--- config.mk ---
export PLATFORM = asap7
export DESIGN_NAME = traffic_phase_sequencer
export DESIGN_NICKNAME = d
export VERILOG_FILES = /design/src/rtl/traffic_phase_sequencer.sv
export SDC_FILE = /design/constraint.sdc
export NUM_CORES = 1
export LEC_CHECK = 0
export BUFFER_PORTS_ARGS = -buffer_cell BUFx3_ASAP7_75t_R
export CORE_ASPECT_RATIO = 2
export CORE_UTILIZATION = 51
export CORNER = TC
export DETAILED_ROUTE_END_ITERATION = 10
export PLACE_DENSITY = 0.8
export SLEW_MARGIN = 20
export SYNTH_ARGS = -nofsm -noshare
export SYNTH_HDL_FRONTEND = slang
export SYNTH_SLANG_ARGS = --single-unit
--- constraint.sdc ---
# times in ps, capacitances in fF
create_clock -name clk -period 272 [get_ports clk]
set_input_delay 68 -clock clk [delete_from_list [all_inputs] [get_ports clk]]
set_output_delay 68 -clock clk [all_outputs]
set_load 3 [all_outputs]
--- src/rtl/traffic_phase_sequencer.sv ---
// Four-approach phase sequencer: green/yellow/all-red rotation over
// pending demand, timer control and emergency pre-emption.
module traffic_phase_sequencer #(
  parameter int unsigned YEL_CYC = 3,
  parameter int unsigned AR_CYC  = 1
) (
  input  logic       clk,
  input  logic       reset,
  input  logic       enable,
  input  logic [3:0] car_waiting,
  input  logic       emerg_req,
  input  logic [1:0] emerg_dir,
  input  logic       tmr_done,
  output logic [1:0] cs,
  output logic       tmr_clr_n,
  output logic       tmr_en,
  output logic [3:0] green,
  output logic [3:0] yellow
);

  localparam logic [2:0] IDLE   = 3'd0;
  localparam logic [2:0] START  = 3'd1;
  localparam logic [2:0] GREEN  = 3'd2;
  localparam logic [2:0] YELLOW = 3'd3;
  localparam logic [2:0] ALLRED = 3'd4;
  localparam logic [2:0] EMERG  = 3'd5;

  localparam logic [3:0] YEL_LD = 4'(YEL_CYC);
  localparam logic [3:0] AR_LD  = 4'(AR_CYC);

  logic [2:0] state_q, state_d;
  logic [1:0] cs_q, cs_d;
  logic [1:0] tgt_q, tgt_d;
  logic [3:0] pend_q, pend_d;
  logic [3:0] cnt_q, cnt_d;
  logic [1:0] nxt;
  logic [1:0] c1, c2, c3;
  logic [3:0] cs_oh;

  assign c1 = cs_q + 2'd1;
  assign c2 = cs_q + 2'd2;
  assign c3 = cs_q + 2'd3;

  // Round-robin: nearest approach after the current one wins.
  always_comb begin
    nxt = cs_q;
    priority case (1'b1)
      pend_q[c1]: nxt = c1;
      pend_q[c2]: nxt = c2;
      pend_q[c3]: nxt = c3;
      default:    nxt = cs_q;
    endcase
  end

  // The served approach drops its demand, even if re-requested now.
  always_comb begin
    pend_d = pend_q | car_waiting;
    if (state_q == START) pend_d[cs_q] = 1'b0;
  end

  always_comb begin
    state_d = state_q;
    cs_d    = cs_q;
    tgt_d   = tgt_q;
    cnt_d   = cnt_q;
    if (!enable) begin
      state_d = IDLE;
    end else begin
      unique case (state_q)
        IDLE:  state_d = START;
        START: state_d = GREEN;
        GREEN: begin
          if (emerg_req && emerg_dir == cs_q) begin
            state_d = EMERG;
          end else if (emerg_req) begin
            tgt_d   = emerg_dir;
            state_d = YELLOW;
            cnt_d   = YEL_LD;
          end else if (tmr_done) begin
            if (nxt == cs_q) begin
              state_d = START;
            end else begin
              tgt_d   = nxt;
              state_d = YELLOW;
              cnt_d   = YEL_LD;
            end
          end
        end
        YELLOW: begin
          if (cnt_q <= 4'd1) begin
            state_d = ALLRED;
            cnt_d   = AR_LD;
          end else begin
            cnt_d = cnt_q - 4'd1;
          end
        end
        ALLRED: begin
          if (cnt_q <= 4'd1) begin
            cs_d    = emerg_req ? emerg_dir : tgt_q;
            state_d = START;
          end else begin
            cnt_d = cnt_q - 4'd1;
          end
        end
        EMERG: begin
          if (!emerg_req) state_d = START;
        end
        default: state_d = IDLE;
      endcase
    end
  end

  always_ff @(posedge clk or negedge reset) begin
    if (!reset) begin
      state_q <= IDLE;
      cs_q    <= 2'd0;
      tgt_q   <= 2'd0;
      pend_q  <= 4'd0;
      cnt_q   <= 4'd0;
    end else begin
      state_q <= state_d;
      cs_q    <= cs_d;
      tgt_q   <= tgt_d;
      pend_q  <= pend_d;
      cnt_q   <= cnt_d;
    end
  end

  assign cs_oh = 4'b0001 << cs_q;
  assign cs    = cs_q;

  // Lamps and timer strobes decode registered state only.
  assign green = (state_q == START || state_q == GREEN ||
                  state_q == EMERG) ? cs_oh : 4'd0;
  assign yellow    = (state_q == YELLOW) ? cs_oh : 4'd0;
  assign tmr_clr_n = (state_q != START);
  assign tmr_en    = (state_q == GREEN);

endmodule

==> results of run 1 <==
==> placed cells by master (no fill, tap or decap), drive strengths merged <==
cell / synthesis / routed
TIEHI: 1 / 15
INV: 23 / 23
AOI211: 2 / 2
DFFASRHQN: 15 / 15
NAND2: 12 / 12
OR3: 7 / 7
BUF: 7 / 61
AOI21: 5 / 5
AND3: 16 / 16
OA211: 5 / 5
AND2: 8 / 8
OA21: 8 / 8
AO22: 1 / 1
OR4: 2 / 2
AO21: 13 / 13
OR2: 2 / 2
AO32: 4 / 4
XNOR2: 4 / 4
OAI21: 3 / 3
AND4: 3 / 3
AOI22: 2 / 2
NAND3: 1 / 1
NOR2: 6 / 6
AO221: 1 / 1
AND5: 1 / 1
==> state kept, by name, indices dropped and copies added, names as in the netlist <==
register,count
pend_q,4
tgt_q,2
state_q,3
cnt_q,4
cs,2
==> metal layers <==
| layer | routed length [um] | global-route usage (%) | part of all wire [%] |
|---|---|---|---|
| M7 | 0 | 0 | 0 |
| M6 | 0 | 0 | 0 |
| M5 | 9 | 2.25 | 2.0 |
| M4 | 31 | 1.60 | 7.0 |
| M3 | 270 | 20.5 | 61 |
| M2 | 132 | 14.1 | 30 |
==> report_power, final <==
part	switching [mW]	leakage [nW]	internal [mW]
combinational	0.210	23.1	0.238
sequential	0.0265	2.77	0.0981
clock	0.0207	0.273	0.0150
==> cells by family (layout without fill, tap and decap cells) <==
kind of cell | count (synthesis) | after routing | share of synthesized area (%)
buffers and inverters | 30 | 84 | 11.2
xor gates and xnor gates | 4 | 4 | 3.51
DFF | 15 | 15 | 30.4
and+or+nand+nor | 58 | 58 | 28.6
AOI/OAI and AO/OA | 44 | 44 | 26.1
other | 1 | 15 | 0.234
==> final cells by class <==
type                            count  area (um2)  area share [%]
Multi-Input combinational cell    106        11.6            42.9
Inverter                           23        1.24            4.58
Tie cell                           15       0.656            2.43
Clock buffer                        4       0.292            1.08
Timing Repair Buffer               57        5.74            21.3
Sequential cell                    15        5.69            21.0
Tap cell                           62        1.81            6.69
==> through the flow <==
step                      instances  TNS [ps]
final                           282      -303
after global routing            282      -413
after CTS                       278      -286
after detailed placement        261     -28.0
after global placement          261     -3.59
after floorplan                 166         0
==> worst reg2reg max path, stage by stage (launching register included) <==
cell and delay (ps):
DFFASRHQNx1 69, AND2x4 27, NAND2x2 14, BUFx3 18
BUFx3 15, BUFx3 17, OR2x2 19, AND4x2 45
AND3x1 32, AO21x2 19
==> worst paths after layout <==
path	cells after the start	to	start	slack, ps
setup / recovery	6	green[3]	state_q[0]	-29
hold / removal	1	state_q[0]	reset	17
setup reg to reg	9	cnt_q[2]	state_q[0]	-18
hold reg to reg	1	tgt_q[0]	tgt_q[0]	57
max in group asynchronous	1	cnt_q[3]	reset	234
min in group clk	3	pend_q[3]	car_waiting[3]	39
==> synthesized netlist by cell type <==
cell type | number | area share, %
OR4x1 | 1 | 0.55
AOI22x1 | 2 | 1.6
XNOR2x1 | 1 | 0.94
AND4x1 | 2 | 1.1
AO21x1 | 12 | 5.6
TIEHIx1 | 1 | 0.23
AND2x2 | 8 | 3.7
OA211x2 | 5 | 3.1
OR4x2 | 1 | 0.62
NAND2x2 | 1 | 0.78
AO32x1 | 4 | 2.5
AO22x1 | 1 | 0.70
AOI211x1 | 2 | 1.9
AO21x2 | 1 | 0.55
AO221x1 | 1 | 0.78
XNOR2x2 | 3 | 2.6
BUFx12f | 2 | 2.8
OR3x1 | 6 | 2.8
NAND3x1 | 1 | 0.86
INVx1 | 21 | 4.9
AND5x1 | 1 | 0.62
BUFx3 | 2 | 0.94
BUFx4f | 1 | 0.62
AND4x2 | 1 | 0.62
NOR2x1 | 6 | 2.8
INVx8 | 1 | 0.78
NAND2x1 | 11 | 5.1
AOI21x1 | 5 | 3.1
DFFASRHQNx1 | 15 | 30
INVx2 | 1 | 0.31
OR3x2 | 1 | 0.55
OA21x2 | 8 | 4.4
OR2x2 | 2 | 0.94
AND3x1 | 16 | 7.5
OAI21x1 | 3 | 1.9
BUFx2 | 2 | 0.78
==> timing repair <==
item	CTS	global route
setup buffers	13	5
cloned	0	0
hold buffers	0	0
setup endpoints to repair	13	20
pin swaps	17	5
resized for setup	20	13
==> results by group, run 1 <==
Critical path
  • CP cell instances: AND2x4, NAND2x2, INVx2, AO21x2, AND2x2, BUFx6f
  • Slowest stage cell, crit path: DFFASRHQNx1
  • Worst EP arrival: 233 ps
  • CP Launch Type: register
  • Crit path max-delay family: flip-flops
  • Setup Crit Path Kind: reg -> out
  • Crit. End Element: output pin
  • CP required: 204 ps
  • Critical Path Max Stage Delay: 69 ps
  • Crit Path Max Fanout: 4
  • Critical path buffer and inverter count: 2

Status
  • Failing checks: setup timing
  • Outcome: finished, violations left

Die
  • # rows: 31
  • I/O pin count: 23
  • Initial Util: 53.0%
  • Area of the core: 35.3 um2
  • Die X: 6.28 um
  • Die area: 66.3 um2
  • Chip height: 10.6 um

Logic synthesis
  • Post-synthesis sequential area ratio: 30.4%
  • Count of different cell masters after synthesis: 36
  • Register bit count reported by yosys: 15
  • Gate Count Post-Synth: 152
  • YS warnings: 1
  • Avg Cell Area, Syn: 0.123 um2
  • Mapped cell area: 18.7 um2

Placement
  • Placer Congestion: 0.540
  • Dpl cell area: 23.9 um2
  • Pre-CTS setup slack: -8.11 ps
  • DP HPWL: 345 um
  • # port buffers: 22

Routing
  • Vias: 1,702
  • Avg WL per Cell: 1.57 um
  • Initial DRT Pass Iterations: 2
  • DR iter-0 viols: 37
  • Post-route ant nets: 0
  • Vias per std cell: 6.04
  • Final wirelength: 444 um
  • Residual DRC: 0

STA
  • Max Freq: 3.32 GHz
  • Tightest Pin Transition: 64.6 ps
  • Max_slew headroom: 79.8%
  • Final Hold Violating Endpoints: 0
  • RSZ-0062 raised after global routing: yes
  • Hold_ws: 17.5 ps
  • Tmin final: 301 ps
  • Final Max Tran Viols: 0
  • Final Cycle Share: 111%
  • Min setup slack post-route: -29.3 ps
  • Clock skew: 3.63 ps
  • Setup Viol. Count Final: 16

CTS
  • CTS tree: done
  • Clk sinks: 15
  • Clk root buf: BUFx2
  • Clk slew on worst S/H paths: 28 ps
  • # H-tree levels: 1
  • CTS Buf Count: 3
  • Clock Path Buffers: 2
  • Clk Latency, worst-skew pair: 43 ps

Cells and area
  • Fillers: 193
  • Final instance area: 27.0 um2
  • P&R area growth vs syn: 44.6%
  • # diodes: 0
  • Layout Utilization: 76.7%
  • Share of cells above drive strength 1: 48.2%
  • Final net count: 232

Power and ir drop
  • Max rail drop VDD: 7.53 mV
  • PwrDens: 22,500 nW/um2
  • Leakage power: 26.2 nW
  • Power consumption: 608 uW

Global route
  • Vias in the first global route: 1,524
  • First-pass GRT wire length: 706 um
  • GR Overflow Total: 0
  • Largest net degree at the start of global routing: 16
  • Total track usage: 8.11%

Worst hold path
  • Hold crit path type: in -> async

Job
  • Number of max-cap violations: 0
(Power assumes the default switching activity.)
==> run 2: changes to the inputs <==
--- a/config.mk
+++ b/config.mk
@@ -6,7 +6,6 @@
 export NUM_CORES = 1
 export LEC_CHECK = 0
 export BUFFER_PORTS_ARGS = -buffer_cell BUFx3_ASAP7_75t_R
-export CORE_ASPECT_RATIO = 2
 export CORE_UTILIZATION = 51
 export CORNER = TC
 export DETAILED_ROUTE_END_ITERATION = 10
==> run 2 against run 1 <==
  * The run still ends with setup timing unresolved
  * Hold slack got worse by 0.55 ps
  * Critical path depth unchanged
  * Wire length decreased by 5.0%
  * Non-clock buffer count decreased by 2
  * Core utilization decreased by 3.4 points
  * Maximum frequency decreased by 0.61%
  * First-iteration DRC count increased by 2.7%
  * Global-route usage increased by 0.23 points
  * Clock skew increased by 0.53 ps
  * Critical path type unchanged
==> results by group, run 2 (synthesis results as in run 1) <==
Status
  • Outcome: finished, violations left
  • Failing checks: setup timing

Die
  • Area of the core: 35.6 um2 (+0.99%)
  • Die X: 8.05 um (+28%)
  • Chip height: 8.05 um (-24%)
  • Initial Util: 52.5% (-0.52 points)
  • # rows: 22 (-29%)
  • Die area: 64.9 um2 (-2.2%)
  • I/O pin count: 23 (unchanged)

Routing
  • DR iter-0 viols: 38 (+2.7%)
  • Final wirelength: 422 um (-5.0%)
  • Vias: 1,608 (-5.5%)
  • Avg WL per Cell: 1.61 um (+2.3%)
  • Initial DRT Pass Iterations: 4 (+2)
  • DR WL M3: 223 um (-17%)
  • Post-route ant nets: 0 (unchanged)
  • Wire length on M4: 34 um (+9.7%)
  • WL M2: 148 um (+12%)
  • Vias per std cell: 6.14 (+1.7%)
  • Residual DRC: 0 (unchanged)

STA
  • Max Freq: 3.30 GHz (-0.61%)
  • Final Max Tran Viols: 0 (unchanged)
  • Tmin final: 303 ps (+1.84 ps)
  • Final Cycle Share: 111% (+0.68 points)
  • RSZ-0062 raised after global routing: yes
  • Tightest Pin Transition: 63.3 ps (-1.21 ps)
  • Clock skew: 4.15 ps (+0.528 ps)
  • Fin Setup TNS: -326 ps (-23.6 ps)
  • Hold_ws: 16.9 ps (-0.555 ps)
  • Max_slew headroom: 80.2% (+0.38 points)
  • Min setup slack post-route: -31.1 ps (-1.84 ps)
  • Final Hold Violating Endpoints: 0 (unchanged)
  • Setup Viol. Count Final: 16 (unchanged)

Cells and area
  • Fillers: 175 (-9.3%)
  • Largest regs: cnt_q: 4 flops, pend_q: 4 flops, state_q: 3 flops
  • # diodes: 0 (unchanged)
  • Commonest non-fill, non-tap cell in the layout: BUFx3
  • Multi-input logic area: 11.4 um2 (-1.6%)
  • FF+latch area: 5.69 um2 (unchanged)
  • P&R area growth vs syn: 39.6%
  • Commonest non-fill, non-tap cells in the layout: BUFx3, INVx1, AND3x1, DFFASRHQNx1, TIEHIx1
  • Layout Utilization: 73.3% (-3.4 points)
  • Non-Filler Instances: 262 (-7.1%)
  • Final net count: 230 (-0.86%)
  • Share of cells above drive strength 1: 45.9% (-2.3 points)

Placement
  • DP HPWL: 314 um (-8.9%)
  • Inst Count DP: 243 (-6.9%)
  • Pre-CTS setup slack: -13.6 ps (-5.48 ps)
  • Placer Congestion: 0.531 (-1.7%)
  • # port buffers: 22 (unchanged)

Power and ir drop
  • Clk pwr share: 8.1% (+2.2 points)
  • Pint: 353 uW (+0.75%)
  • PwrDens: 23,100 nW/um2 (+2.9%)
  • Sw Pwr: 251 uW (-2.5%)
  • Sequential fraction of design power: 20.7% (+0.2 points)
  • Leakage power: 25.5 nW (-2.7%)
  • Max rail drop VDD: 6.15 mV (-18%)
  • Logic pwr share: 71.2% (-2.4 points)
  • Sw frac: 41.5% (-0.80 points)

CTS
  • Clk root buf: BUFx2
  • Clock Path Buffers: 2 (unchanged)
  • CTS Buf Count: 3 (unchanged)
  • Clk Latency, worst-skew pair: 45 ps (+2 ps)
  • Clk slew on worst S/H paths: 29 ps (+2 ps)
  • Clk sinks: 15 (unchanged)
  • # H-tree levels: 1 (unchanged)
  • CTS tree: done

Global route
  • Vias in the first global route: 1,573 (+3.2%)
  • GR Overflow Total: 0 (unchanged)
  • Largest net degree at the start of global routing: 16 (unchanged)
  • First-pass GRT wire length: 702 um (-0.57%)
  • Total track usage: 8.35% (+0.23 points)

Critical path
  • CP Launch Type: register
  • Worst EP arrival: 235 ps (+2 ps)
  • CP required: 204 ps (about the same)
  • Setup Crit Path Kind: reg -> out
  • Crit. End Element: output pin
  • Crit Path Max Fanout: 4 (unchanged)

Job
  • Number of max-cap violations: 0 (unchanged)

Worst hold path
  • Hold crit path type: in -> async
-- run 2: cell type report --
class | instances | area share [%]
clock buffer | 4 | 1.62
tap | 44 | 4.92
tie | 15 | 2.51
timing repair buffer | 55 | 20.8
multi-input combinational | 106 | 43.7
inverter | 23 | 4.58
sequential | 15 | 21.8
-- run 2: power by group through the flow --
stage	Clock, mW	Sequential [mW]	Combinational (mW)
3_5_place_dp	0	0.129	0.343
4_1_cts	0.0494	0.124	0.412
5_1_grt	0.0508	0.127	0.447
3_3_place_gp	0	0.128	0.338
2_1_floorplan	0	0.125	0.274
6_report	0.0487	0.125	0.430
-- run 2: per-stage QoR --
stage | power [mW] | area, um2
floorplan | 0.399 | 19.4
detailed placement | 0.472 | 23.3
global route | 0.625 | 26.1
finish | 0.604 | 26.1
global placement | 0.465 | 23.3
CTS | 0.586 | 25.7
-- run 2: per-layer routing --
metal	GRT usage (%)	vias up	share of wire [%]
M2	17.2	860	35
M6	0	0	0
M4	1.95	15	8.1
M3	18.3	93	53
M1	-	640	-
M5	2.97	0	3.6
M7	0	-	0
-- run 2: path summary, 6_finish.rpt --
kind                              end  cells after the start      startpoint  slack [ps]
max                          green[3]                      6      state_q[2]         -31
min                          cnt_q[1]                      1           reset          17
max reg2reg                  cnt_q[3]                      8           cs[1]         -28
min reg2reg                  tgt_q[0]                      1        tgt_q[0]          56
max in group asynchronous  state_q[2]                      1           reset         237
min in group clk            pend_q[3]                      3  car_waiting[3]          39
-- run 2: what timing repair did --
item / CTS / global route
resized for setup: 16 / 8
setup buffers: 12 / 3
cloned: 1 / 0
hold buffers: 0 / 0
pin swaps: 20 / 7
endpoints found under the setup margin: 14 / 19
-- run 2: critical path, stage by stage (launching register included) --
cell         delay (ps)
DFFASRHQNx1          69
AND2x4               28
NAND2x2              13
INVx2                 9
AO21x2               29
AND2x2               24
BUFx6f               18
==> run 3: changes to the inputs <==
--- a/config.mk
+++ b/config.mk
@@ -5,11 +5,11 @@
 export SDC_FILE = /design/constraint.sdc
 export NUM_CORES = 1
 export LEC_CHECK = 0
-export BUFFER_PORTS_ARGS = -buffer_cell BUFx3_ASAP7_75t_R
-export CORE_UTILIZATION = 51
+export CORE_UTILIZATION = 56
 export CORNER = TC
 export DETAILED_ROUTE_END_ITERATION = 10
-export PLACE_DENSITY = 0.8
+export DONT_BUFFER_PORTS = 1
+export PLACE_DENSITY_LB_ADDON = 0.1
 export SLEW_MARGIN = 20
 export SYNTH_ARGS = -nofsm -noshare
 export SYNTH_HDL_FRONTEND = slang
==> run 3 against run 2 <==
  * The flow still finishes with violations (setup timing)
  * First-iteration DRC count fell by 84%
  * Worst setup slack improved by 5.7 ps
  * Largest power group unchanged
  * Non-clock buffer count fell by 17
  * Count of clock-buffer cells in the layout did not move
  * Highest routed layer unchanged
  * Clock skew fell by 0.76 ps
  * Largest cell class unchanged
==> results by group, run 3 (synthesis results as in run 1) <==
Cells and area
  • Multi-input logic area: 11.9 um2 (+4.1%)
  • Commonest non-fill, non-tap cell in the layout: BUFx3
  • Largest regs: cnt_q: 4 flops, pend_q: 4 flops, state_q: 3 flops
  • FF+latch area: 5.69 um2 (unchanged)
  • Share of cells above drive strength 1: 44.3% (-1.6 points)
  • # diodes: 0 (unchanged)
  • Fillers: 162 (-7.4%)
  • P&R area growth vs syn: 33.0%
  • Commonest non-fill, non-tap cells in the layout: BUFx3, INVx1, DFFASRHQNx1, TIEHIx1
  • Final net count: 213 (-7.4%)
  • Non-Filler Instances: 243 (-7.3%)

STA
  • Final Max Tran Viols: 0 (unchanged)
  • RSZ-0062 raised after global routing: yes
  • Min setup slack post-route: -25.4 ps (+5.72 ps)
  • Fin Setup TNS: -232 ps (+93.7 ps)
  • Setup Viol. Count Final: 16 (unchanged)
  • Max Freq: 3.36 GHz (+1.9%)
  • Tightest Pin Transition: 69.0 ps (+5.71 ps)
  • Tmin final: 297 ps (-5.72 ps)
  • Final Cycle Share: 109% (-2.1 points)
  • Clock skew: 3.40 ps (-0.756 ps)
  • Hold_ws: 19.3 ps (+2.34 ps)
  • Max_slew headroom: 78.4% (-1.8 points)
  • Final Hold Violating Endpoints: 0 (unchanged)

Die
  • Die X: 7.78 um (-3.4%)
  • I/O pin count: 23 (unchanged)
  • Area of the core: 32.5 um2 (-8.8%)
  • Initial Util: 57.6% (+5.1 points)
  • Chip height: 7.78 um (-3.4%)
  • Die area: 60.5 um2 (-6.7%)
  • # rows: 21 (-4.5%)

Placement
  • Placer Congestion: 0.531 (about the same)
  • DP HPWL: 314 um (about the same)
  • Pre-CTS setup slack: -9.31 ps (+4.28 ps)
  • # port buffers: 0 (-100%)
  • Inst Count DP: 223 (-8.2%)

Routing
  • Avg WL per Cell: 1.79 um (+11%)
  • Final wirelength: 435 um (+3.1%)
  • Post-route ant nets: 0 (unchanged)
  • Residual DRC: 0 (unchanged)
  • Vias: 1,581 (-1.7%)
  • Vias per std cell: 6.51 (+6.0%)
  • Initial DRT Pass Iterations: 2 (-2)
  • DR iter-0 viols: 6 (-84%)

Critical path
  • CP cell instances: AND2x2, NAND2x2, INVx2, AO21x2, AND3x4
  • Reg-to-reg slack, setup: -22 ps (+5 ps)
  • Crit Path Max Fanout: 4 (unchanged)
  • Crit. End Element: output pin
  • Reg2reg end: cnt_q[3]
  • Critical Path Max Stage Delay: 68 ps (about the same)
  • Worst Reg-to-Reg Cells: 8 (unchanged)
  • CP required: 204 ps (about the same)
  • Worst EP arrival: 229 ps (-6 ps)
  • Slowest stage cell, crit path: DFFASRHQNx1
  • CP Launch Type: register
  • Worst reg2reg path startpoint: cs[1]
  • Setup Crit Path Kind: reg -> out

CTS
  • Clk sinks: 15 (unchanged)
  • Clk slew on worst S/H paths: 28 ps (about the same)
  • Clk Latency, worst-skew pair: 43 ps (about the same)
  • CTS Buf Count: 3 (unchanged)
  • Clock Path Buffers: 2 (unchanged)
  • # H-tree levels: 1 (unchanged)
  • Clk root buf: BUFx2
  • CTS tree: done

Power and ir drop
  • PwrDens: 23,700 nW/um2 (+2.3%)
  • Max rail drop VDD: 15.2 mV (+150%)
  • Power consumption: 588 uW (-2.6%)
  • Leakage power: 23.2 nW (-8.9%)

Global route
  • First-pass GRT wire length: 713 um (+1.6%)
  • Total track usage: 9.36% (+1.0 points)
  • GR Overflow Total: 0 (unchanged)
  • Vias in the first global route: 1,490 (-5.3%)
  • Largest net degree at the start of global routing: 16 (unchanged)

Worst hold path
  • Hold EP: state_q[2]
  • Hold path depth: 1
  • Hold crit path type: in -> reg
  • Min-delay src: enable

Job
  • Number of max-cap violations: 0 (unchanged)

Status
  • Outcome: finished, violations left
  • Failing checks: setup timing
[run 3: layout make-up]
cell class	count	share of cell area (%)
Timing Repair Buffer	38	15.7
Inverter	23	4.93
Tap cell	42	4.93
Sequential cell	15	22.9
Clock buffer	4	1.17
Tie cell	15	2.64
Multi-Input combinational cell	106	47.8
[run 3: metal layers]
layer  wire length [um]  track usage (%)  vias up
M1                    -                -      606
M2                  146             19.4      865
M3                  233             21.1       88
M4                   31             1.75       22
M5                   24             3.20        0
M6                    0                0        0
M7                    0                0        -
[run 3: critical path: cells and delay by family, from the launching register on]
| kind | cells | cell delay, ps |
|---|---|---|
| DFF | 1 | 68 |
| buffers and inverters | 1 | 9 |
| and+or+nand+nor | 3 | 76 |
| AOI/OAI and AO/OA | 1 | 31 |
[run 3: power by group]
group | internal (mW) | leakage [nW] | total [mW] | switching [mW]
Clock | 0.0150 | 0.273 | 0.0360 | 0.0211
Combinational | 0.223 | 20.2 | 0.425 | 0.202
Sequential | 0.0981 | 2.77 | 0.127 | 0.0290
[run 3: worst max path at each step]
| stage | start | to | slack, ps |
|---|---|---|---|
| final | state_q[0] | green[1] | -25 |
| after global routing | state_q[0] | green[1] | -33 |
| after CTS | state_q[0] | green[1] | -27 |
| after detailed placement | cs[1] | cnt_q[0] | -9 |
| after global placement | cs[1] | cnt_q[0] | -5 |
| after floorplan | pend_q[1] | cnt_q[0] | 0.3 |
[run 3: stage by stage]
| step | utilization (%) | area, um2 |
|---|---|---|
| after floorplan | - | 19.4 |
| after global placement | 66.7 | 21.6 |
| after detailed placement | 66.7 | 21.6 |
| after CTS | 75.5 | 24.5 |
| after global routing | 76.6 | 24.9 |
| final | 76.6 | 24.9 |
[run 3: repair_timing]
| action | 4_1_cts | 5_1_grt |
|---|---|---|
| hold buffers | 1 | 0 |
| endpoints found under the setup margin | 14 | 17 |
| resized for setup | 27 | 3 |
| pin swaps | 11 | 4 |
| endpoints found under the hold margin | 15 | 0 |
| setup buffers | 13 | 4 |
